<file path="config.mk">
export PLATFORM = asap7
export DESIGN_NAME = ahb_fifo_write_flat
export DESIGN_NICKNAME = d
export VERILOG_FILES = /design/src/rtl/lcd_pkg.sv /design/src/rtl/ahb_fifo_write_if.sv /design/src/rtl/ahb_fifo_write_sync_fifo16.sv /design/src/rtl/ahb_fifo_write.sv /design/src/flat_wrapper.sv
export SDC_FILE = /design/constraint.sdc
export NUM_CORES = 1
export LEC_CHECK = 0
export BUFFER_PORTS_ARGS = -buffer_cell BUFx2_ASAP7_75t_R
export CAP_MARGIN = 10
export CORE_MARGIN = 1
export CORE_UTILIZATION = 28
export CORNER = WC
export CTS_CLUSTER_SIZE = 30
export DETAILED_ROUTE_END_ITERATION = 7
export PLACE_DENSITY_LB_ADDON = 0.08
export RECOVER_POWER = 50
export SYNTH_ARGS = -nofsm -noshare
export SYNTH_HDL_FRONTEND = slang
export SYNTH_SLANG_ARGS = --single-unit
</file>
<file path="constraint.sdc">
# times in ps, capacitances in fF
create_clock -name clk -period 930 [get_ports clk]
set_input_delay 186 -clock clk [delete_from_list [all_inputs] [get_ports clk]]
set_output_delay 186 -clock clk [all_outputs]
set_load 2 [all_outputs]
</file>
<file path="src/rtl/lcd_pkg.sv">
// Shared constants, payload types and helpers for the LCD-path AHB stream slaves.
// No ports; imported by the interface, FIFO and top.
package lcd_pkg;

  localparam int unsigned BUS_W          = 32;
  localparam int unsigned DATA_W         = 16;
  localparam int unsigned STAT_FULL_BIT  = 16;
  localparam int unsigned STAT_EMPTY_BIT = 17;
  // HTRANS bit that distinguishes NONSEQ/SEQ from IDLE/BUSY
  localparam int unsigned HTRANS_ACT_BIT = 1;

  // Captured address-phase attributes, consumed in the following data phase
  typedef struct packed {
    logic vld;
    logic wr;
    logic hi;
  } ahb_pend_t;

  // Halfword lane selected by HADDR[1]
  function automatic logic [DATA_W-1:0] lane_sel(input logic [BUS_W-1:0] wdata,
                                                 input logic             hi);
    return hi ? wdata[BUS_W-1:DATA_W] : wdata[DATA_W-1:0];
  endfunction

  // Status word: low bits = level, plus full/empty flags
  function automatic logic [BUS_W-1:0] status_word(input logic [BUS_W-1:0] level,
                                                   input logic             full,
                                                   input logic             empty);
    logic [BUS_W-1:0] w;
    w                 = level;
    w[STAT_FULL_BIT]  = full;
    w[STAT_EMPTY_BIT] = empty;
    return w;
  endfunction

endpackage

</file>
<file path="src/rtl/ahb_fifo_write_if.sv">
// AHB-Lite slave bus plus outgoing 16-bit valid/ready stream.
// slave modport: DUT view; master modport: bus master + stream sink view.
interface ahb_fifo_write_if;
  import lcd_pkg::*;

  logic              HSEL;
  logic              HWRITE;
  logic              HREADY;
  logic [1:0]        HTRANS;
  logic [BUS_W-1:0]  HADDR;
  logic [BUS_W-1:0]  HWDATA;
  logic              HREADYOUT;
  logic [BUS_W-1:0]  HRDATA;
  logic              HRESP;
  logic              data_out_vld;
  logic [DATA_W-1:0] data_out;
  logic              data_out_rdy;

  modport slave (
    input  HSEL, HWRITE, HREADY, HTRANS, HADDR, HWDATA, data_out_rdy,
    output HREADYOUT, HRDATA, HRESP, data_out_vld, data_out
  );

  modport master (
    output HSEL, HWRITE, HREADY, HTRANS, HADDR, HWDATA, data_out_rdy,
    input  HREADYOUT, HRDATA, HRESP, data_out_vld, data_out
  );

endinterface

</file>
<file path="src/rtl/ahb_fifo_write_sync_fifo16.sv">
// Synchronous 16-bit FIFO with level/full/empty and push/pop.
// Ports: clk, rst (async, active-high), push/push_data, pop, head (mem[rd_ptr]),
//        count (AW+1 bits), full, empty.
module sync_fifo16
  import lcd_pkg::*;
#(
  parameter int unsigned DEPTH = 4
) (
  input  logic                        clk,
  input  logic                        rst,
  input  logic                        push,
  input  logic [DATA_W-1:0]           push_data,
  input  logic                        pop,
  output logic [DATA_W-1:0]           head,
  output logic [$clog2(DEPTH):0]      count,
  output logic                        full,
  output logic                        empty
);

  localparam int unsigned AW = $clog2(DEPTH);
  localparam int unsigned CW = AW + 1;

  logic [DATA_W-1:0] mem [DEPTH];
  logic [AW-1:0]     wr_ptr;
  logic [AW-1:0]     rd_ptr;
  logic [CW-1:0]     count_q;
  logic              do_push;
  logic              do_pop;

  // Guard against illegal requests; a same-cycle pop frees a slot for the push
  assign do_pop  = pop & ~empty;
  assign do_push = push & (~full | do_pop);

  assign full  = (count_q == CW'(DEPTH));
  assign empty = (count_q == '0);
  assign count = count_q;
  assign head  = mem[rd_ptr];

  // Storage carries no reset
  always_ff @(posedge clk) begin
    if (do_push) begin
      mem[wr_ptr] <= push_data;
    end
  end

  // Pointers wrap naturally at DEPTH (power of two)
  always_ff @(posedge clk or posedge rst) begin
    if (rst) begin
      wr_ptr  <= '0;
      rd_ptr  <= '0;
      count_q <= '0;
    end else begin
      if (do_push) begin
        wr_ptr <= wr_ptr + AW'(1);
      end
      if (do_pop) begin
        rd_ptr <= rd_ptr + AW'(1);
      end
      if (do_push && !do_pop) begin
        count_q <= count_q + CW'(1);
      end else if (do_pop && !do_push) begin
        count_q <= count_q - CW'(1);
      end
    end
  end

endmodule

</file>
<file path="src/rtl/ahb_fifo_write.sv">
// AHB-Lite write slave feeding a 16-bit valid/ready stream through a small FIFO.
// Writes complete zero-wait until the FIFO is full, then stall via HREADYOUT.
// Reads return status {empty@17, full@16, level@[AW:0]} with no side effect.
// Ports: clk, rst (async, active-high), bus (ahb_fifo_write_if.slave).
module ahb_fifo_write
  import lcd_pkg::*;
#(
  parameter int unsigned DEPTH = 4
) (
  input  logic              clk,
  input  logic              rst,
  ahb_fifo_write_if.slave   bus
);

  localparam int unsigned AW = $clog2(DEPTH);
  localparam int unsigned CW = AW + 1;

  ahb_pend_t         pend_q;
  ahb_pend_t         pend_d;
  logic              addr_acc;
  logic              wr_phase;
  logic              rd_phase;
  logic              pop;
  logic              push_ok;
  logic              push;
  logic [DATA_W-1:0] wr_half;
  logic [DATA_W-1:0] head;
  logic [CW-1:0]     count;
  logic              full;
  logic              empty;
  logic              unused_bus_bits;

  assign unused_bus_bits = ^{bus.HADDR[BUS_W-1:2], bus.HADDR[0], bus.HTRANS[0]};

  assign addr_acc = bus.HSEL & bus.HTRANS[HTRANS_ACT_BIT] & bus.HREADY;

  // Address-phase capture; held while the bus is stalled (HREADY=0)
  always_comb begin
    pend_d = pend_q;
    if (bus.HREADY) begin
      pend_d.vld = addr_acc;
      pend_d.wr  = bus.HWRITE;
      pend_d.hi  = bus.HADDR[1];
    end
  end

  always_ff @(posedge clk or posedge rst) begin
    if (rst) begin
      pend_q <= '0;
    end else begin
      pend_q <= pend_d;
    end
  end

  assign wr_phase = pend_q.vld & pend_q.wr;
  assign rd_phase = pend_q.vld & ~pend_q.wr;

  // Same-cycle pop frees a slot, so data_out_rdy reaches HREADYOUT combinationally
  assign pop     = ~empty & bus.data_out_rdy;
  assign push_ok = ~full | pop;
  assign push    = wr_phase & push_ok;
  assign wr_half = lane_sel(bus.HWDATA, pend_q.hi);

  sync_fifo16 #(
    .DEPTH (DEPTH)
  ) u_fifo (
    .clk       (clk),
    .rst       (rst),
    .push      (push),
    .push_data (wr_half),
    .pop       (pop),
    .head      (head),
    .count     (count),
    .full      (full),
    .empty     (empty)
  );

  assign bus.HREADYOUT    = wr_phase ? push_ok : 1'b1;
  assign bus.HRESP        = 1'b0;
  assign bus.HRDATA       = rd_phase ? status_word(BUS_W'(count), full, empty) : '0;
  assign bus.data_out_vld = ~empty;
  assign bus.data_out     = head;

endmodule

</file>
<file path="src/flat_wrapper.sv">
// flat-port wrapper written by rule: the top's interface ports become plain ports
module ahb_fifo_write_flat import lcd_pkg::*;
#(
  parameter int unsigned DEPTH = 4
)
  (clk, rst, bus_HSEL, bus_HWRITE, bus_HREADY, bus_HTRANS, bus_HADDR, bus_HWDATA, bus_data_out_rdy, bus_HREADYOUT, bus_HRDATA, bus_HRESP, bus_data_out_vld, bus_data_out);
  ahb_fifo_write_if bus_i ();
  input  logic clk;
  input  logic rst;
  input wire logic [$bits(bus_i.HSEL)-1:0] bus_HSEL;
  input wire logic [$bits(bus_i.HWRITE)-1:0] bus_HWRITE;
  input wire logic [$bits(bus_i.HREADY)-1:0] bus_HREADY;
  input wire logic [$bits(bus_i.HTRANS)-1:0] bus_HTRANS;
  input wire logic [$bits(bus_i.HADDR)-1:0] bus_HADDR;
  input wire logic [$bits(bus_i.HWDATA)-1:0] bus_HWDATA;
  input wire logic [$bits(bus_i.data_out_rdy)-1:0] bus_data_out_rdy;
  output wire logic [$bits(bus_i.HREADYOUT)-1:0] bus_HREADYOUT;
  output wire logic [$bits(bus_i.HRDATA)-1:0] bus_HRDATA;
  output wire logic [$bits(bus_i.HRESP)-1:0] bus_HRESP;
  output wire logic [$bits(bus_i.data_out_vld)-1:0] bus_data_out_vld;
  output wire logic [$bits(bus_i.data_out)-1:0] bus_data_out;
  assign bus_i.HSEL = bus_HSEL;
  assign bus_i.HWRITE = bus_HWRITE;
  assign bus_i.HREADY = bus_HREADY;
  assign bus_i.HTRANS = bus_HTRANS;
  assign bus_i.HADDR = bus_HADDR;
  assign bus_i.HWDATA = bus_HWDATA;
  assign bus_i.data_out_rdy = bus_data_out_rdy;
  assign bus_HREADYOUT = bus_i.HREADYOUT;
  assign bus_HRDATA = bus_i.HRDATA;
  assign bus_HRESP = bus_i.HRESP;
  assign bus_data_out_vld = bus_i.data_out_vld;
  assign bus_data_out = bus_i.data_out;
  ahb_fifo_write #(.DEPTH(DEPTH)) u_core (.clk(clk), .rst(rst), .bus(bus_i));
endmodule
</file>
==> results.toml, run 1 <==
[floorplanning]
num_rows = 53
die-width_um = 16.66
die_area_um2 = 277.5
core_area_um2 = 208.6
die_y_um = 16.66
start_util_pct = 28.83
num_io_pins = 123

[yosys]
async_reset_ff_share_pct = 13.51
syn_area_um2 = 60.16
synth.top_cells.by_area = "DFFHQNx1, AOI21x1, NAND2x1, DFFASRHQNx1, OA21x2"
synth.most_common_cell = "DFFHQNx1"
synth_area_leader_cell = "DFFHQNx1"
yosys-top-cells-count = "DFFHQNx1, NAND2x1, AOI21x1"
yosys_warnings = 1
synth_cell_types = 29
netlist_instances = 474
synth.avg_cell_area_um2 = 0.1269
netlist.area_leader.share_pct = 31.02
synth_flop_cell = "DFFHQNx1"
ys_seq_area_share_pct = 37.32
ys_seq_elements = 74

[grt]
grt_max_degree = 33
grt_pass1_wl_um = 2068
grt_pass1_vias = 4004
grtUsageTotal_pct = 5.984
grt_overflow_total = 0

[critical_path]
startpoint = "u_core.u_fifo.rd_ptr[0]"
crit_required_ps = 744
endpoint = "bus_data_out[0]"
cp_top_family = "buffers and inverters"
crit_type = "reg2out"
reg2reg_depth = 5
worstSetupPathDepth = 5
crit_fanout = 27
startpoint_type = "flop"
slowest_delay_ps = 105
path_common_cell = "BUFx2"
reg2reg_from = "u_core.pend_q[0]"
cp-end-kind = "output pin"
worstPathArrival_ps = 457
r2r_setup_slack_ps = 366
crit_slowest_cell = "BUFx2"
cp_cell_sequence = "BUFx2 > NAND2x1 > OA211x2 > AO21x1 > BUFx2"
rr_endpoint = "u_core.u_fifo.mem[2][6]"
path_buf_inv = 2

[routing]
detail-route-antenna-nets = 0
drt_iter0_drc = 82
wirelength_um = 1322
drcViolationCount = 0
vias = 4014
wl_per_cell_um = 2.069
dr.pass1.iters = 2
via_per_inst = 6.282

[clock_network]
clockRootBuffer = "BUFx4"
cts-hold-fix-buffers = 0
post_cts_resized = 0
cts_tree = "done"
cts_setup_buffers = 0
cts_inserted_buffers = 9
clkTransAtPathRegs_ps = 36
clk_path_buf_depth = 2
cts.sinks = 74
htree_num_levels = 3
clk_latency_ps = 93

[pwr]
p_leak_nw = 683.1
power_density_nw_per_um2 = 6513
ir_drop_mv = 1.100
total_power_mw = 0.4359

[timing]
period_minus_slack_ps = 642.7
fin_tns_setup_ps = 0
fmax_mhz = 1556
worst_pin_slew_ps = 475.3
slew_headroom_pct = -48.54
rsz0062_at_grt = "false"
setup_viol = 0
finalCritPeriodShare_pct = 69.11
holdWs_ps = 76.98
maxSlewViolCount = 33
fin_skew_ps = 6.272
finalHoldViolCount = 0

[min_path]
hold_path.class = "reg2reg"
hold_depth = 1

[cells_and_area]
antenna_cells = 0
areaGrowthSynthToFinish_pct = 11.25
fin_nets = 601
drive_gt1_share_pct = 35.08

[flow_run]
cap_violations = 0

[placed_design]
hpwlAfterDp_um = 889.3
place.gp.congestion = 0.5143
io_buffers = 62

[run_status]
status = "complete, but fails checks"
violations = "slew limit"
## cells by family after synthesis
kind of cell	synth area share, %
XOR/XNOR	1.624
flip-flops	37.32
other	0.1454
AO/OA/AOI/OAI	28.79
buffers and inverters	10.64
adder cells (fa/ha/maj)	0.3393
AND/OR/NAND/NOR	21.13
## through the flow
| stage | area (µm²) | setup WS (ps) | utilization (%) | std cells |
|---|---|---|---|---|
| after detailed placement | 64.56 | 372.3 | 30.94 | 623 |
| after global placement | 64.56 | 377.1 | 30.94 | 623 |
| after global routing | 66.92 | 257.8 | 32.08 | 639 |
| after CTS | 66.94 | 278.6 | 32.08 | 639 |
| final | 66.92 | 287.3 | 32.08 | 639 |
| after floorplan | 61.73 | 407.9 | - | 510 |
## cell type report
class                           count  area, µm²
Clock buffer                       15      2.304
Tap cell                          106      3.091
Sequential cell                    74      22.45
Fill cell                        1031      141.7
Timing Repair Buffer               67      4.884
Multi-Input combinational cell    310      31.22
Tie cell                           38      1.662
Clock inverter                      1    0.07290
Inverter                           28      1.239
## routing by layer
metal / part of all wire [%] / vias to the layer above / GRT usage, % / routed length, µm
M1: - / 1628 / - / -
M2: 43 / 2155 / 13.43 / 571
M3: 47 / 172 / 11.57 / 616
M4: 5.4 / 59 / 1.822 / 71
M5: 4.7 / 0 / 2.466 / 62
M6: 0 / 0 / 0 / 0
M7: 0 / - / 0 / 0
## cell usage in the layout (no fill, tap or decap)
cell / instances
BUFx4f: 2
OAI21x1: 16
NAND2x1: 54
AO21x1: 37
OA21x2: 35
AOI21x1: 49
BUFx24: 2
OR2x2: 19
XNOR2x1: 1
AND2x2: 20
NAND3x1: 1
INVx1: 27
XNOR2x2: 5
AO22x1: 1
DFFASRHQNx1: 10
BUFx10: 1
TIEHIx1: 10
OR3x1: 4
BUFx2: 68
INVx2: 1
AO211x2: 2
FAx1: 1
INVx3: 1
NOR2x1: 6
DFFHQNx1: 64
NAND2x2: 2
OA211x2: 20
TIELOx1: 28
AND4x1: 1
BUFx4: 9
AND3x1: 36
## state kept, by name (all words and copies together), names as in the netlist
signal                count
u_core.u_fifo.count       3
u_core.u_fifo.rd_ptr      2
u_core.u_fifo.mem        64
u_core.pend_q             3
u_core.u_fifo.wr_ptr      2
## power breakdown
group / leakage, nW / switching (mW) / total [mW] / internal (mW)
Clock: 44.7 / 0.0269 / 0.0651 / 0.0382
Sequential: 231 / 0.0313 / 0.172 / 0.141
Combinational: 408 / 0.0947 / 0.199 / 0.103
Total: 683 / 0.153 / 0.436 / 0.282
## worst min path at each step
stage / start / endpoint / slack (ps)
finish: u_core.u_fifo.mem[1][11] / u_core.u_fifo.mem[1][11] / 77
global placement: u_core.u_fifo.mem[1][1] / u_core.u_fifo.mem[1][1] / 77
global route: u_core.u_fifo.mem[1][11] / u_core.u_fifo.mem[1][11] / 79
CTS: u_core.u_fifo.mem[1][11] / u_core.u_fifo.mem[1][11] / 78
detailed placement: u_core.u_fifo.mem[1][11] / u_core.u_fifo.mem[1][11] / 77
floorplan: u_core.u_fifo.mem[1][0] / u_core.u_fifo.mem[1][0] / 75
No activity file was read; power rests on OpenSTA's default activity.
==> run 2, diff against run 1 <==
==> constraint.sdc (replaced) <==
# times in ps, capacitances in fF
create_clock -name clk -period 600 [get_ports clk]
set_input_delay 120 -clock clk [delete_from_list [all_inputs] [get_ports clk]]
set_output_delay 120 -clock clk [all_outputs]
set_load 2 [all_outputs]
==> results.toml, run 2 (same netlist as run 1, synthesis figures left out) <==
[clock_network]
cts_tree = "done"
clk_latency_ps = 94
cts_inserted_buffers = 9
cts_setup_buffers = 0
htree_num_levels = 3
cts.sinks = 74
clk_path_buf_depth = 2
cts-hold-fix-buffers = 0
clockRootBuffer = "BUFx4"
post_cts_resized = 0
clkTransAtPathRegs_ps = 38

[cells_and_area]
fin_nets = 601
final_common_cell = "BUFx2"
num-fill-cells = 1028
top_register = "u_core.u_fifo.mem"
multiInputGateArea_um2 = 31.16
layout_common_cells = "BUFx2, DFFHQNx1, NAND2x1"
fin_cells = 639
areaGrowthSynthToFinish_pct = 9.767
regArea_um2 = 22.45
antenna_cells = 0
drive_gt1_share_pct = 35.08
largest_register_ffs = 64

[routing]
detail-route-antenna-nets = 0
dr.pass1.iters = 3
vias = 4063
wl_per_cell_um = 2.091
via_per_inst = 6.358
drt_iter0_drc = 46
wirelength_um = 1336
drcViolationCount = 0

[floorplanning]
die-width_um = 16.66
num_io_pins = 123
core_area_um2 = 208.6
die_area_um2 = 277.5
num_rows = 53
start_util_pct = 28.83
die_y_um = 16.66

[grt]
grt_pass1_wl_um = 2067
grtUsageTotal_pct = 5.987
grt_pass1_vias = 3969
grt_busiest_layer = "M2"
grt_overflow_total = 0
use_m2_pct = 13.21
grt_use_m4_pct = 2.719
grt_use_m3_pct = 11.54
grt_max_degree = 34

[min_path]
hold_path.class = "in2async"

[placed_design]
place.gp.congestion = 0.5135
io_buffers = 62
hpwlAfterDp_um = 899.3
dpl.cell_count = 623

[timing]
worst_pin_slew_ps = 289.6
finalCritPeriodShare_pct = 94.37
finalHoldViolCount = 0
rsz0062_at_grt = "false"
maxSlewViolCount = 0
period_minus_slack_ps = 566.2
slew_headroom_pct = 9.497
fin_skew_ps = 6.557
fin_tns_setup_ps = 0
fmax_mhz = 1766
setup_viol = 0

[pwr]
ir_drop_mv = 1.597
p_leak_nw = 662.6
power_density_nw_per_um2 = 9760

[run_status]
status = "complete, no violations"

[critical_path]
cp-end-kind = "output pin"
crit_type = "reg2out"
crit_fanout = 33
startpoint_type = "flop"
worstPathArrival_ps = 446
crit_required_ps = 480

[flow_run]
cap_violations = 0
run 2: layer usage:
| layer | vias up | wire, µm |
|---|---|---|
| M2 | 2222 | 565 |
| M3 | 159 | 632 |
| M1 | 1627 | - |
| M7 | - | 0 |
| M4 | 55 | 85 |
| M5 | 0 | 53 |
| M6 | 0 | 0 |
run 2: report_power, final:
part | switching [mW] | internal, mW | total, mW
combinational | 0.144 | 0.160 | 0.304
clock | 0.0421 | 0.0286 | 0.0707
sequential | 0.0511 | 0.218 | 0.270
total | 0.237 | 0.407 | 0.644
run 2: critical path, cell delays in order, from the launching register on:
cell,delay (ps)
DFFASRHQNx1,104
BUFx3,88
NAND2x1,27
OA211x2,56
AO21x1,36
BUFx2,34
run 2: cell type report:
class | instances | area share [%]
clock buffers | 11 | 1.744
inverters | 28 | 1.899
flip-flops and latches | 74 | 34.00
clock inverters | 5 | 0.5520
multi-input cells | 310 | 47.18
tie cells | 38 | 2.517
repair buffers | 67 | 7.419
well taps | 106 | 4.681
run 2: worst paths after layout:
| path | to | slack [ps] | cells after the start | from |
|---|---|---|---|---|
| worst max register to register | u_core.u_fifo.mem[1][14] | 92 | 4 | u_core.u_fifo.count[2] |
| max in group asynchronous | u_core.pend_q[0] | 511 | 2 | rst |
| worst min-delay path | u_core.u_fifo.count[2] | 52 | 2 | rst |
| min in group clk | u_core.pend_q[1] | 54 | 2 | bus_HWRITE |
| worst max-delay path | bus_data_out[8] | 34 | 5 | u_core.u_fifo.rd_ptr[0] |
| worst min register to register | u_core.u_fifo.mem[1][11] | 76 | 1 | u_core.u_fifo.mem[1][11] |
run 2: metrics by stage:
step	hold WS, ps	instance area (µm²)	power (mW)	setup slack [ps]	utilization, %
after CTS	49.67	66.09	0.6529	25.84	31.68
after floorplan	74.74	61.73	0.5304	125.0	-
after detailed placement	77.23	64.57	0.5843	111.6	30.95
after global placement	76.74	64.57	0.5834	113.3	30.95
final	52.18	66.03	0.6445	33.75	31.65
after global routing	44.36	66.03	0.6761	6.835	31.65
